File: src/rtl/life_grid_engine.sv
// Game of Life engine: ROWS x COLS grid, serial row-major load, one-cycle parallel
// generation update, serial readout with backpressure, stable/extinct detection.
module life_grid_engine #(
    parameter int ROWS  = 6,
    parameter int COLS  = 6,
    parameter int GEN_W = 8
) (
    input  logic             clock,
    input  logic             rst_n,
    input  logic             in_valid,
    input  logic             in_bit,
    output logic             in_ready,
    input  logic             start,
    input  logic [GEN_W-1:0] gens_req,
    input  logic             wrap_en,
    input  logic             stop_on_stable,
    input  logic             abort,
    input  logic             clear,
    output logic             out_valid,
    output logic             out_bit,
    output logic             out_last,
    input  logic             out_ready,
    output logic             busy,
    output logic [GEN_W-1:0] gen_count,
    output logic             stable,
    output logic             extinct
);

    localparam int N     = ROWS * COLS;
    localparam int IDX_W = $clog2(N);
    localparam logic [IDX_W-1:0] LAST_IDX = IDX_W'(N - 1);

    typedef enum logic [1:0] {
        S_LOAD,
        S_READY,
        S_COMPUTE,
        S_DRAIN
    } state_t;

    state_t             state;
    logic [N-1:0]       grid;
    logic [N-1:0]       next_grid;
    logic [IDX_W-1:0]   idx;
    logic [GEN_W-1:0]   gens_q;
    logic               wrap_q;
    logic               stop_q;
    logic               run_done;

    // Neighbour lookup: toroidal when wrapping, otherwise off-grid cells read as dead.
    function automatic logic cell_at(input logic [N-1:0] g, input int r, input int c,
                                     input logic wrap);
        int rr;
        int cc;
        rr = wrap ? (r + ROWS) % ROWS : r;
        cc = wrap ? (c + COLS) % COLS : c;
        if (rr < 0 || rr >= ROWS || cc < 0 || cc >= COLS) begin
            return 1'b0;
        end
        return g[IDX_W'(rr * COLS + cc)];
    endfunction

    always_comb begin : next_gen
        logic [3:0] sum;
        // NOTE: defaults before the loops keep every path assigned, so no latch is inferred.
        next_grid = '0;
        sum       = '0;
        for (int r = 0; r < ROWS; r++) begin
            for (int c = 0; c < COLS; c++) begin
                sum = '0;
                for (int dr = -1; dr <= 1; dr++) begin
                    for (int dc = -1; dc <= 1; dc++) begin
                        if (dr != 0 || dc != 0) begin
                            sum = sum + 4'(cell_at(grid, r + dr, c + dc, wrap_q));
                        end
                    end
                end
                next_grid[IDX_W'(r * COLS + c)] = (sum == 4'd3) ||
                    (grid[IDX_W'(r * COLS + c)] && (sum == 4'd2));
            end
        end
    end

    assign run_done = ((gens_q != '0) && (gen_count == gens_q)) ||
                      (stop_q && (stable || extinct));

    assign in_ready = (state == S_LOAD);
    assign busy     = (state == S_COMPUTE) || (state == S_DRAIN);

    // NOTE: all state uses non-blocking assignments so every flop samples pre-edge values.
    always_ff @(posedge clock or negedge rst_n) begin
        if (!rst_n) begin
            state     <= S_LOAD;
            // NOTE: the grid is a flop array rather than RAM, so an async reset is legal here.
            grid      <= '0;
            idx       <= '0;
            gens_q    <= '0;
            wrap_q    <= 1'b0;
            stop_q    <= 1'b0;
            gen_count <= '0;
            stable    <= 1'b0;
            extinct   <= 1'b0;
            out_valid <= 1'b0;
            out_bit   <= 1'b0;
            out_last  <= 1'b0;
        end else begin
            case (state)
                S_LOAD: begin
                    if (in_valid) begin
                        grid[idx] <= in_bit;
                        if (idx == LAST_IDX) begin
                            idx   <= '0;
                            state <= S_READY;
                        end else begin
                            idx <= idx + 1'b1;
                        end
                    end
                end
                S_READY: begin
                    // clear has priority over start
                    if (clear) begin
                        grid  <= '0;
                        idx   <= '0;
                        state <= S_LOAD;
                    end else if (start) begin
                        gens_q    <= gens_req;
                        wrap_q    <= wrap_en;
                        stop_q    <= stop_on_stable;
                        gen_count <= '0;
                        stable    <= 1'b0;
                        extinct   <= 1'b0;
                        state     <= S_COMPUTE;
                    end
                end
                S_COMPUTE: begin
                    if (abort) begin
                        state <= S_READY;
                    end else begin
                        grid <= next_grid;
                        if (gen_count != '1) begin
                            gen_count <= gen_count + 1'b1;
                        end
                        stable    <= (next_grid == grid);
                        extinct   <= (next_grid == '0);
                        idx       <= '0;
                        out_valid <= 1'b1;
                        out_bit   <= next_grid[0];
                        out_last  <= 1'b0;
                        state     <= S_DRAIN;
                    end
                end
                S_DRAIN: begin
                    if (abort) begin
                        out_valid <= 1'b0;
                        out_bit   <= 1'b0;
                        out_last  <= 1'b0;
                        idx       <= '0;
                        state     <= S_READY;
                    end else if (out_ready) begin
                        if (idx == LAST_IDX) begin
                            out_valid <= 1'b0;
                            out_bit   <= 1'b0;
                            out_last  <= 1'b0;
                            idx       <= '0;
                            state     <= run_done ? S_READY : S_COMPUTE;
                        end else begin
                            idx      <= idx + 1'b1;
                            out_bit  <= grid[idx + 1'b1];
                            out_last <= ((idx + 1'b1) == LAST_IDX);
                        end
                    end
                end
                default: state <= S_LOAD;
            endcase
        end
    end

endmodule

File: config.mk
export PLATFORM = asap7
export DESIGN_NAME = life_grid_engine
export DESIGN_NICKNAME = d
export VERILOG_FILES = /design/src/rtl/life_grid_engine.sv
export SDC_FILE = /design/constraint.sdc
export NUM_CORES = 1
export LEC_CHECK = 0
export ABC_AREA = 1
export BUFFER_PORTS_ARGS = -buffer_cell BUFx2_ASAP7_75t_R
export CAP_MARGIN = 10
export CORE_MARGIN = 1
export CORE_UTILIZATION = 40
export CORNER = TC
export CTS_CLUSTER_SIZE = 20
export DETAILED_ROUTE_END_ITERATION = 6
export PLACE_DENSITY = 0.67
export SKIP_CTS_REPAIR_TIMING = 1
export SYNTH_ARGS = -nofsm -noshare
export SYNTH_HDL_FRONTEND = slang
export SYNTH_SLANG_ARGS = --single-unit
File: constraint.sdc
# times in ps, capacitances in fF
create_clock -name clock -period 720 [get_ports clock]
set_input_delay 72 -clock clock [delete_from_list [all_inputs] [get_ports clock]]
set_output_delay 72 -clock clock [all_outputs]
set_load 0.5 [all_outputs]
=== After elaboration in Yosys (flattened, before gate mapping) ===
Cells that the tools add are included.

* Register bits after elaboration: 67
* Input port bits: 18
* Output and inout port bits: 15

* Add/subtract/negate cells: 202
* $mul: 2
* $lt $le $gt $ge: 29
* Eq/ne operators: 70
* Mux-type cells: 152
* Bitwise gates (word level): 1
* Reduce and logical (&&, ||, !) cells: 80

{| class="wikitable"
|+ Operators by type and width
! kind !! count
|-
| 4-bit by 1-bit adder with 4-bit output || 121
|-
| 4-bit by 2-bit equality test with 1-bit output (second input constant) || 52
|-
| 6-bit by 8-bit < comparator with 1-bit output (second input constant) || 20
|-
| 1-bit binary-select mux with 6-bit select || 21
|-
| 36-bit two-way mux || 3
|-
| 36-bit one-hot mux with 3 select lines || 1
|-
| 1-bit two-way mux || 94
|-
| 3-bit by 1-bit adder with 4-bit output || 17
|-
| 32-bit by 4-bit >= comparator with 1-bit output (second input constant) || 2
|-
| 32-bit by 1-bit < comparator with 1-bit output (second input constant) || 2
|-
| 2-bit by 1-bit adder with 3-bit output || 18
|-
| 1-bit by 1-bit adder with 2-bit output || 26
|-
| 1-bit logical OR || 37
|-
| 36-bit bitwise mux || 1
|-
| 32-bit by 36-bit equality test with 1-bit output || 1
|-
| 36-bit zero test || 1
|-
| 6-bit two-way mux || 6
|-
| 32-bit by 3-bit multiplier with 5-bit output (second input constant) || 1
|-
| 32-bit two-way mux || 1
|-
| 8-bit two-way mux || 4
|-
| 6-bit adder (first input constant) || 5
|-
| 1-bit logical AND || 29
|-
| 6-bit one-hot mux with 4 select lines || 1
|-
| 6-bit adder || 3
|-
| other kinds (38) || 69
|}

=== Logic depth before layout (Yosys ltp) ===
* Word-level depth: 20
* Depth in mapped cells: 24
* Mapped depth without buffers: 21

=== Worst setup path before layout ===
Ideal clock, no wire load.

* Path type: flip-flop to flip-flop
* Start point: register grid[0]
* End point: register stable
* Setup time: 8.6 ps
* Data arrival time: 620.8 ps
* Required time: 711.4 ps
* Path slack: 90.7 ps
* Cell stages (with the launch flop): 20
* Period minus slack after synthesis: 629.3 ps
* Cell sequence: DFFASRHQNx1 NOR2x1 INVx1 FAx1 INVx1 FAx1 FAx1 FAx1 XOR2x2 NAND2x1 OAI22x1 NOR2x1 NAND2x1 NOR2x1 NAND3x1 NOR2x1 NAND3x1 NOR2x1 NAND3x1 OAI21x1

* Cells in the longest elaborated chain, start to end: 17

{| class="wikitable"
|+ RTL lines
! element !! RTL line !! source
|-
| from (decl) || 41 || <nowiki>logic [N-1:0] grid;</nowiki>
|-
| from (signal, indexed assignment) || 109 || <nowiki>grid[idx] <= in_bit;</nowiki>
|-
| from (signal assigned) || 138 || <nowiki>grid <= next_grid;</nowiki>
|-
| 1-bit binary-select mux with 6-bit select / 1-bit binary-select mux with 5-bit select (equally long branches) || 59 || <nowiki>return g[IDX_W'(rr * COLS + cc)];</nowiki>
|-
| 1-bit two-way mux (not written as such) (2 in series) || 59 ||
|-
| 1-bit two-way mux || 59 ||
|-
| 1-bit by 1-bit adder with 2-bit output || 73 || <nowiki>sum = sum + 4'(cell_at(grid, r + dr, c + dc, wrap_q));</nowiki>
|-
| 4-bit by 1-bit adder with 4-bit output / 2-bit by 1-bit adder with 3-bit output (equally long branches) || 73 ||
|-
| 4-bit by 1-bit adder with 4-bit output / 3-bit by 1-bit adder with 4-bit output (equally long branches) || 73 ||
|-
| 4-bit by 1-bit adder with 4-bit output (4 in series) || 73 ||
|-
| 4-bit by 2-bit equality test with 1-bit output || 78 || <nowiki>(grid[IDX_W'(r * COLS + c)] && (sum == 4'd2));</nowiki>
|-
| 1-bit logical AND || 78 ||
|-
| 1-bit logical OR || 77 || <nowiki>next_grid[IDX_W'(r * COLS + c)] = (sum == 4'd3) ||</nowiki>
|-
| 32-bit by 36-bit equality test with 1-bit output (*) || 142 || <nowiki>stable <= (next_grid == grid);</nowiki>
|-
| 1-bit two-way mux (*) || 135 || <nowiki>if (abort) begin</nowiki>
|-
| 1-bit one-hot mux with 2 select lines (*) || 106 || <nowiki>case (state)</nowiki>
|-
| to (signal assigned) || 142 ||
|-
| to (decl) || 25 || <nowiki>output logic stable,</nowiki>
|}

Every way passes the cells marked *; elsewhere a longest branch is shown, timed or not. The select of a mux whose other input is x is not followed.
A chain may end at the register's enable or synchronous reset.

=== Final worst setup path ===
* Start point: register grid[25]
* End point: register stable

* Cells in the longest elaborated chain, start to end: 17

{| class="wikitable"
|+ RTL lines
! element !! RTL line
|-
| 1-bit binary-select mux with 6-bit select || 59
|-
| 1-bit two-way mux (not written as such) (2 in series) || 59
|-
| 1-bit two-way mux || 59
|-
| 1-bit by 1-bit adder with 2-bit output || 73
|-
| 4-bit by 1-bit adder with 4-bit output / 2-bit by 1-bit adder with 3-bit output (equally long branches) || 73
|-
| 4-bit by 1-bit adder with 4-bit output / 3-bit by 1-bit adder with 4-bit output (equally long branches) || 73
|-
| 4-bit by 1-bit adder with 4-bit output (4 in series) || 73
|-
| 4-bit by 2-bit equality test with 1-bit output || 78
|-
| 1-bit logical AND || 78
|-
| 1-bit logical OR || 77
|-
| 32-bit by 36-bit equality test with 1-bit output (*) || 142
|-
| 1-bit two-way mux (*) || 135
|-
| 1-bit one-hot mux with 2 select lines (*) || 106
|}

Marks and branches as above.

==> impl_metrics.py <==
metrics = {
    "outcome": {
        "status": "complete, no violations",
    },
    "global_routing": {
        "grt_use_total": 0.0947,
        "grt_pass1_wl_um": 5220,
        "grt_max_degree": 67,
        "grt_pass1_vias": 9746,
        "grt.overflow.total": 0,
    },
    "critical_path": {
        "r2r_cells": 17,
        "crit_required_ps": 769,
        "reg2reg_slack_ps": 48,
        "rr_endpoint": "stable",
        "crit_arrival_ps": 721,
        "setup.worst_path.class": "flip-flop to flip-flop",
        "crit_path_max_fanout": 7,
        "worstSetupEndpointType": "flip-flop",
        "startpoint_type": "flip-flop",
        "r2r-start": "grid[25]",
    },
    "synth": {
        "netlist.area_leader.share": 0.175,
        "synth.most_common_cell": "INVx1",
        "synth_common_cells": "INVx1, NAND2x1, NOR2x1, AO21x1, AOI21x1",
        "netlist_instances": 1217,
        "ys_warn_count": 1,
        "async_flop_share": 1.00,
        "synth_top_cell_by_area": "DFFASRHQNx1",
        "synth_seq_area_share": 0.175,
        "ys_ff_latch": 66,
        "synth_area_um2": 143,
        "syn_avg_cell_area_um2": 0.118,
        "synth_cell_type_count": 41,
        "synth.area.top_cells": "DFFASRHQNx1, FAx1, AOI21x1",
        "ys.flop_type": "DFFASRHQNx1",
    },
    "clock_tree": {
        "cts_tree": "built",
        "h-tree-depth": 3,
        "root_buffer": "BUFx4",
        "clkTransAtPathRegs_ps": 28,
        "clock_sinks": 66,
        "cts_buffers": 9,
        "clockBufferDepth": 2,
        "clk_latency_ps": 67,
    },
    "place": {
        "routabilityCongestion": 0.608,
        "dpl.hpwl_um": 2660,
        "portBuffers": 31,
        "dp_cells": 1427,
        "dpl-instance-area_um2": 150,
    },
    "timing": {
        "fin_worst_skew_ps": 5.03,
        "hold_viol": 0,
        "setup_viol": 0,
        "fin_crit_sh": 0.934,
        "tns_ps": 0,
        "slew_violations": 0,
        "slew_headroom": 0.275,
        "max_freq_mhz": 1490,
        "worst_slew_pin_slew_ps": 232,
        "fin_crit_ps": 672,
        "rsz0062_at_grt": "false",
    },
    "floorplan": {
        "initial_core_util": 0.408,
        "die_width_um": 20.9,
        "dieHeight_um": 20.9,
        "std_cell_rows": 69,
        "core_um2": 351,
        "io_pins": 33,
        "die_area_um2": 438,
    },
    "worst_hold_path": {
        "worstHoldStart": "gens_req[5]",
        "hp-class": "input pin to flip-flop",
        "hold_path_end": "gens_q[5]",
        "whs_path_depth": 2,
    },
    "drt": {
        "vias": 10815,
        "drt-total-wl_um": 3370,
        "drc": 0,
        "avgRoutedWirePerCell_um": 2.33,
        "dr.pass1.iters": 4,
        "postRouteAntennaNets": 0,
        "via_per_inst": 7.49,
        "drtIter0Drc": 168,
    },
    "finish": {
        "utilization": 0.433,
        "layout.nets": 1393,
        "fillers": 1791,
        "drive_gt1_frac": 0.179,
        "design_area_um2": 152,
        "stdcell_count": 1443,
        "area_growth_pct": 6.27,
        "n_antenna_cell": 0,
    },
    "flow_run": {
        "maxCapViolCount": 0,
    },
}
-- stage by stage --
step	hold WS [ps]	worst slack [ps]
2_1_floorplan	50.8	90.7
3_3_place_gp	61.7	69.3
3_5_place_dp	62.9	58.0
4_1_cts	17.7	55.1
5_1_grt	15.1	22.6
6_report	20.5	47.8
-- critical path, cell delays in order, from the launching register on --
cell,delay (ps)
DFFASRHQNx1,74
INVx1,64
FAx1,93
FAx1,89
INVx1,33
MAJx2,36
FAx1,83
INVx1,25
NAND2x1,13
NAND2x1,21
NOR3x1,18
NOR2x1,17
NAND2x1,12
NOR2x1,18
NAND3x1,13
NOR2x1,14
NAND3x1,13
OAI21x1,13
-- layer usage --
metal | global-route usage | wire, µm | vias to the layer above
M1 | - | - | 3901
M5 | 0.0112 | 30 | 0
M7 | 0 | 0 | -
M2 | 0.223 | 1220 | 6176
M6 | 0 | 0 | 0
M3 | 0.199 | 1730 | 705
M4 | 0.0250 | 391 | 33
-- worst max path at each step --
stage	from	to
floorplan	grid[0]	stable
global placement	grid[25]	stable
detailed placement	grid[7]	stable
CTS	grid[7]	stable
global route	grid[25]	stable
finish	grid[25]	stable
-- area by class of cell --
type	instances	area, µm²	share of cell area
multi-input combinational	895	104	0.685
sequential	66	25.0	0.164
inverter	201	9.05	0.0595
timing repair buffer	60	4.80	0.0315
tap	138	4.02	0.0264
tie	67	2.93	0.0193
clock inverter	7	1.15	0.00757
clock buffer	9	0.919	0.00604
-- cells in the final DEF, fill, tap and decap left out, drive strengths merged, types with 9 or more instances in the layout --
cell and count:
INV 206, NAND2 124, NOR2 122, AO21 92
AOI21 92, FA 75, OAI21 74, BUF 69
DFFASRHQN 66, TIEHI 66, XOR2 59, OR3 45
AND3 37, AND2 28, NAND3 26, OA21 25
AOI22 20, NOR3 15, AO22 11, MAJ 10
AO32 9
-- logic make-up (layout without fill, tap and decap cells) --
logic type                 Yosys count  in the layout  synth area share
AOI/OAI and AO/OA                  337            337             0.262
other                                2             67          0.000611
and+or+nand+nor                    409            409             0.278
buffers and inverters              254            277            0.0964
xor gates and xnor gates            64             64            0.0721
adders and majority gates           85             85             0.116
DFF                                 66             66             0.175
-- registers in the layout, indices dropped and copies added (netlist names) --
name	cells
grid	36
gens_q	8
idx	6
out_valid	1
wrap_q	1
gen_count	8
state	2
out_last	1
stable	1
stop_q	1
out_bit	1
Power is not shown: default switching activity piles up to over one toggle a cycle in this logic, so the estimate is an artifact.
